## src/rtl/ddc_pkg.sv

```systemverilog
// Shared definitions for the DDC chain: mixer latency, mode encodings and the
// round-half-up / saturate helper used by the mixer output stage.
package ddc_pkg;

    localparam int MIX_LATENCY = 4;

    typedef enum logic {
        MIX_REAL = 1'b0,
        MIX_CPLX = 1'b1
    } mix_input_e;

    typedef enum logic {
        MIX_DOWN = 1'b0,
        MIX_UP   = 1'b1
    } mix_dir_e;

    typedef struct packed {
        logic signed [63:0] value;
        logic               sat;
    } sat_round_t;

    // Wide fixed-width working type keeps the helper independent of the caller's widths.
    function automatic sat_round_t sat_round(input logic signed [63:0] value,
                                             input int                 shift,
                                             input int                 out_width);
        logic signed [63:0] rounded;
        logic signed [63:0] max_v;
        logic signed [63:0] min_v;
        sat_round_t         res;
        rounded = value;
        if (shift > 0)
            rounded = (value + (64'sd1 <<< (shift - 1))) >>> shift;
        max_v = (64'sd1 <<< (out_width - 1)) - 64'sd1;
        min_v = -(64'sd1 <<< (out_width - 1));
        res.sat = 1'b1;
        if (rounded > max_v)
            res.value = max_v;
        else if (rounded < min_v)
            res.value = min_v;
        else begin
            res.value = rounded;
            res.sat   = 1'b0;
        end
        return res;
    endfunction

endpackage

```

## src/rtl/ddc_round_sat.sv

```systemverilog
// Final mixer stage for one rail: rounds the wide sum half-up, clamps it to the
// output width and registers the result together with its saturation flag.
module ddc_round_sat
    import ddc_pkg::*;
#(
    parameter int SUMBITWIDTH = 33,
    parameter int OUTBITWIDTH = 16,
    parameter int SHIFT       = 16
) (
    input  logic                          clk,
    input  logic                          rst,
    input  logic                          en,
    input  logic signed [SUMBITWIDTH-1:0] sum,
    output logic signed [OUTBITWIDTH-1:0] out,
    output logic                          sat_hit,
    output logic                          sat
);

    sat_round_t                 res;
    logic [63-OUTBITWIDTH:0]    unused_hi;

    always_comb begin
        res = sat_round({{(64 - SUMBITWIDTH){sum[SUMBITWIDTH-1]}}, sum}, SHIFT, OUTBITWIDTH);
    end

    // Clamped value always fits the output width, so the upper bits carry only sign.
    assign unused_hi = res.value[63:OUTBITWIDTH];
    assign sat_hit   = res.sat;

    always_ff @(posedge clk) begin
        if (rst) begin
            out <= '0;
            sat <= 1'b0;
        end else if (en) begin
            out <= res.value[OUTBITWIDTH-1:0];
            sat <= res.sat;
        end
    end

endmodule

```

## src/rtl/ddc_cmixer.sv

```systemverilog
// Four-stage complex mixer: register inputs, form the four cross products, combine
// them for up/down conversion, then round and saturate both rails.
module ddc_cmixer
    import ddc_pkg::*;
#(
    parameter int ADBITWIDTH  = 16,
    parameter int NCOBITWIDTH = 16,
    parameter int OUTBITWIDTH = 16,
    parameter int CNTBITWIDTH = 16
) (
    input  logic                          clk,
    input  logic                          rst,
    input  logic                          in_valid,
    input  logic signed [ADBITWIDTH-1:0]  in_i,
    input  logic signed [ADBITWIDTH-1:0]  in_q,
    input  logic signed [NCOBITWIDTH-1:0] nco_cos,
    input  logic signed [NCOBITWIDTH-1:0] nco_sin,
    input  logic                          cplx_mode,
    input  logic                          up_mode,
    input  logic                          sat_clr,
    output logic                          out_valid,
    output logic signed [OUTBITWIDTH-1:0] out_i,
    output logic signed [OUTBITWIDTH-1:0] out_q,
    output logic                          sat_flag,
    output logic [CNTBITWIDTH-1:0]        sat_count
);

    localparam int PW    = ADBITWIDTH + NCOBITWIDTH;
    localparam int SW    = PW + 1;
    localparam int SHIFT = PW - OUTBITWIDTH;

    logic                          s1_valid, s2_valid, s3_valid;
    logic signed [ADBITWIDTH-1:0]  s1_i, s1_q;
    logic signed [NCOBITWIDTH-1:0] s1_cos, s1_sin;
    mix_dir_e                      s1_dir, s2_dir;
    logic signed [PW-1:0]          s2_ic, s2_qs, s2_qc, s2_is;
    logic signed [SW-1:0]          s3_sum_i, s3_sum_q;
    logic                          hit_i, hit_q, sat_i, sat_q;

    // NOTE: sequential state uses non-blocking assignments so every stage samples
    // the previous stage's value from before the edge; blocking here would collapse stages.
    // NOTE: only the valid bits need reset to drop in-flight samples; data registers
    // are reset too so the outputs start from a defined zero.
    always_ff @(posedge clk) begin
        if (rst) begin
            s1_valid <= 1'b0;
            s2_valid <= 1'b0;
            s3_valid <= 1'b0;
            s1_i     <= '0;
            s1_q     <= '0;
            s1_cos   <= '0;
            s1_sin   <= '0;
            s1_dir   <= MIX_DOWN;
            s2_dir   <= MIX_DOWN;
            s2_ic    <= '0;
            s2_qs    <= '0;
            s2_qc    <= '0;
            s2_is    <= '0;
            s3_sum_i <= '0;
            s3_sum_q <= '0;
        end else begin
            s1_valid <= in_valid;
            s2_valid <= s1_valid;
            s3_valid <= s2_valid;
            if (in_valid) begin
                s1_i   <= in_i;
                s1_q   <= (cplx_mode == MIX_CPLX) ? in_q : '0;
                s1_cos <= nco_cos;
                s1_sin <= nco_sin;
                s1_dir <= mix_dir_e'(up_mode);
            end
            if (s1_valid) begin
                s2_ic  <= PW'(s1_i) * PW'(s1_cos);
                s2_qs  <= PW'(s1_q) * PW'(s1_sin);
                s2_qc  <= PW'(s1_q) * PW'(s1_cos);
                s2_is  <= PW'(s1_i) * PW'(s1_sin);
                s2_dir <= s1_dir;
            end
            if (s2_valid) begin
                // Up conversion multiplies by cos+jsin, down by cos-jsin.
                if (s2_dir == MIX_UP) begin
                    s3_sum_i <= SW'(s2_ic) - SW'(s2_qs);
                    s3_sum_q <= SW'(s2_qc) + SW'(s2_is);
                end else begin
                    s3_sum_i <= SW'(s2_ic) + SW'(s2_qs);
                    s3_sum_q <= SW'(s2_qc) - SW'(s2_is);
                end
            end
        end
    end

    ddc_round_sat #(
        .SUMBITWIDTH(SW),
        .OUTBITWIDTH(OUTBITWIDTH),
        .SHIFT      (SHIFT)
    ) u_rail_i (
        .clk    (clk),
        .rst    (rst),
        .en     (s3_valid),
        .sum    (s3_sum_i),
        .out    (out_i),
        .sat_hit(hit_i),
        .sat    (sat_i)
    );

    ddc_round_sat #(
        .SUMBITWIDTH(SW),
        .OUTBITWIDTH(OUTBITWIDTH),
        .SHIFT      (SHIFT)
    ) u_rail_q (
        .clk    (clk),
        .rst    (rst),
        .en     (s3_valid),
        .sum    (s3_sum_q),
        .out    (out_q),
        .sat_hit(hit_q),
        .sat    (sat_q)
    );

    assign sat_flag = sat_i | sat_q;

    // Counter updates on the same edge as the outputs so it agrees with sat_flag.
    always_ff @(posedge clk) begin
        if (rst) begin
            out_valid <= 1'b0;
            sat_count <= '0;
        end else begin
            out_valid <= s3_valid;
            if (sat_clr)
                sat_count <= '0;
            else if (s3_valid && (hit_i || hit_q) && !(&sat_count))
                sat_count <= sat_count + 1'b1;
        end
    end

endmodule

```

## config.mk

```make
export PLATFORM = ihp-sg13g2
export DESIGN_NAME = ddc_cmixer
export DESIGN_NICKNAME = d
export VERILOG_FILES = /design/src/rtl/ddc_pkg.sv /design/src/rtl/ddc_round_sat.sv /design/src/rtl/ddc_cmixer.sv
export SDC_FILE = /design/constraint.sdc
export NUM_CORES = 2
export LEC_CHECK = 0
export BUFFER_PORTS_ARGS = -buffer_cell sg13g2_buf_1
export CAP_MARGIN = 20
export CORE_ASPECT_RATIO = 0.7
export CORE_MARGIN = 20
export CORE_UTILIZATION = 26
export CTS_CLUSTER_SIZE = 4
export DETAILED_ROUTE_END_ITERATION = 7
export PLACE_DENSITY_LB_ADDON = 0.12
export SKIP_CTS_REPAIR_TIMING = 1
export SLEW_MARGIN = 20
export SYNTH_ARGS = -nofsm -noshare
export SYNTH_HDL_FRONTEND = slang
export SYNTH_SLANG_ARGS = --single-unit
```

## constraint.sdc

```tcl
create_clock -name clk -period 8.9 [get_ports clk]
set_clock_uncertainty 0.15 [all_clocks]
set_input_delay 2.67 -clock clk [delete_from_list [all_inputs] [get_ports clk]]
set_output_delay 2.67 -clock clk [all_outputs]
set_load 0.005 [all_outputs]
```

==> summary.md <==
| Metric | Value |
|---|---|
| Core ar. | 480,000 sq um |
| Largest family of logic cells by synthesized area | simple AND/OR/NAND/NOR gates |
| Crit path kind | reg2reg |
| Worst r2r src | s1_q[2] |
| Final critical-path share of the clock period | 71.4% |
| WL Metal3 | 205,000 um |
| Vias | 69,473 |
| Mux contribution to synthesized area | 0.694% |
| Post-Synthesis Cells | 11,418 |
| Multi-input logic area | 96,900 sq um |
| Slew @ Worst Pin | 0.748 ns |
| # nets final | 11,360 |
| Non-filler instance count after layout | 11,302 |
| Worst EP required | 9.01 ns |
| Critical Path End Type | flop |
| Fillers | 34,149 |
| Die area | 540,000 sq um |
| Setup tns final | 0 ns |
| Hold_ws | 0.143 ns |
| Wire per inst | 33.0 um |
| Pins over their fanout limit | 1 |
| Max Slew Vio Count | 0 |
| Cell Area, Synth | 125,000 sq um |
| Worst-case clock buffer depth | 4 |
| Routing usage on Metal3 | 17.5% |
| Fin util | 26.1% |
| Slowest stage delay, CP | 0.42 ns |
| Die W | 870 um |
| RSZ-0062 raised after global routing | no |
| Worst Hold Class | reg2reg |
| Port Buffer Count | 119 |
| GRT overflow | 0 |
| Num tapcells | 0 |
| I/O Pins | 120 |
| Syn_area_per_cell | 11.0 sq um |
| Clk Latency, worst-skew pair | 0.41 ns |
| Gp weighted congestion | 0.474 |
| Seq/Total Area, Yosys | 11.1% |
| Fmax achieved | 0.157 GHz |
| Max IR drop VDD | 2.94 mV |
| Pin count of the biggest net entering global routing | 9 |
| CTS Buf Count | 96 |
| GR Util Metal2 | 16.5% |
| WL final | 373,000 um |
| Final HPWL DP | 318,000 um |
| Pleak | 22,500 nW |
| Gr busiest metal | Metal3 |
| Metal4 GRT Util | 0.0492% |
| Clock root cell | buf_16 |
| Vias per Instance | 6.15 |
| Most common cell after layout, fill and taps aside | nand2_1 |
| Hold Vio Cnt, Final | 0 |
| Metal4 wire length | 7780 um |
| DP Cell Count | 11,192 |
| Warnings, synthesis | 1 |
| Worst setup path start | s1_q[2] |
| Most frequent cells in the layout | nand2_1, xnor2_1, o21ai_1 |
| Max_cap viols | 0 |
| Crit path DAT | 6.46 ns |
| Layout cell share with drive strength beyond 1 | 1.42% |
| H-Tree Depth | 4 |
| Starting Density | 26.1% |
| Antenna viol nets, final | 0 |
| # DRC | 0 |
| Clk pin slew, worst setup/hold paths | 0.02 ns |
| Xor and xnor area share after synthesis | 26.8% |
| Metal2 WL | 160,000 um |
| TritonCTS clock tree | built |
| Post-DP Area | 120,000 sq um |
| Startpoint types | flop |
| Power density over the cells | 50.9 nW/um^2 |
| Min cycle time layout | 6.35 ns |
| CP max-delay cell | a221oi_1 |
| Total Routing Usage GR | 8.59% |
| Die Y | 621 um |
| First-iteration detailed-routing DRC count | 3,331 |
| Failing checks | fanout limit |
| Final setup violation count | 0 |
| Outcome | complete, but fails checks |
| Area contributors post-synth | xnor2_1, dfrbpq_1, nand2_1, o21ai_1, xor2_1 |
| Yosys top cell area share | 20.2% |
| Vias in the first global route | 68,710 |
| Simple-gate share of the synthesized area | 30.4% |
| Flops & latches, synth | 284 |
| Yosys top cell by area | xnor2_1 |
| Worst Min Path Start | u_rail_q.out[15] |
| TritonRoute pass-1 iters | 5 |
| Max transition margin | 70.1% |
| Reg area | 13,900 sq um |
| Worst Path Max Fanout | 7 |
| Compound-Gate Fraction of Synth Area | 19.3% |
| Row count | 153 |
| P&R area growth vs syn | -0.278% |
| Antenna violations before repair | 8 |
| Cell variety after synth | 38 |
| Post-route cell area | 125,000 sq um |
| Critical Path Most Common Cell | o21ai_1 |
| Clock sink total | 284 |
| Wire length of the first global-routing pass | 533,000 um |
registers in the layout, summed over array words and instances (netlist names), 16 cells and up:
signal,flops
sat_count,16
s3_sum_q,18
u_rail_q.out,16
s3_sum_i,18
s2_qs,32
s2_is,32
s1_q,16
u_rail_i.out,16
s1_i,16
s2_qc,32
s1_cos,16
s2_ic,32
s1_sin,16
worst max-delay path: cells and delay by family (launching register included):
kind	cells	cell delay (ns)
muxes	1	0.23
DFF	1	0.28
xor gates and xnor gates	5	0.97
AOI/OAI and AO/OA	19	3.02
and+or+nand+nor	6	1.05
buffers and inverters	2	0.53
worst paths after layout:
path              slack [ns]  cells past startpoint               end
hold reg to reg         0.14                      2  u_rail_q.out[15]
hold / removal          0.14                      2  u_rail_q.out[15]
setup / recovery        2.55                     33         s2_qs[28]
setup reg to reg        2.55                     33         s2_qs[28]
Yosys cell counts (all sizes together):
master,n
nand4,144
dfrbpq,284
tiehi,1
xor2,565
o21ai,1126
nor3,166
and2,306
xnor2,1748
buf,1325
or3,34
a21o,213
inv,293
mux2,48
nor2,1072
or2,291
nand3,157
a21oi,824
nor2b,233
nor4,32
nand3b,26
a22oi,227
nand2,1884
and3,68
or4,10
and4,16
nand2b,236
a221oi,89
stage by stage:
step | total power [mW] | setup WS (ns)
after floorplan | 3.45 | 4.54
after global placement | 3.96 | 2.59
after detailed placement | 3.98 | 2.58
after CTS | 6.41 | 2.60
after global routing | 6.74 | 2.00
final | 6.37 | 2.55
logic make-up (layout without fill, tap and decap cells):
| logic type | Yosys count | in the layout |
|---|---|---|
| AND/OR/NAND/NOR | 4675 | 4675 |
| AO/OA/AOI/OAI | 2479 | 2479 |
| XOR/XNOR | 2313 | 2313 |
| buffers and inverters | 1618 | 1212 |
| flip-flops | 284 | 284 |
| multiplexers | 48 | 48 |
| other | 1 | 291 |
final cells by class:
class / instances / area share (%)
Inverter: 293 / 1.28
Multi-Input combinational cell: 9515 / 77.4
Tie cell: 284 / 1.65
Antenna cell: 7 / 0.0305
Sequential cell: 284 / 11.1
Clock buffer: 103 / 3.74
Timing Repair Buffer: 816 / 4.74
report_power, final:
group / internal, mW / switching, mW
registers: 1.82 / 0.0687
logic: 0.718 / 1.33
clock network: 1.68 / 0.728
layer usage:
layer   vias up  share of wire, %
Metal4       22               2.1
Metal1    36370                 -
Metal3     1238                55
Metal2    31843                43
Metal5        -              0.13
No activity file was read; power rests on OpenSTA's default activity.
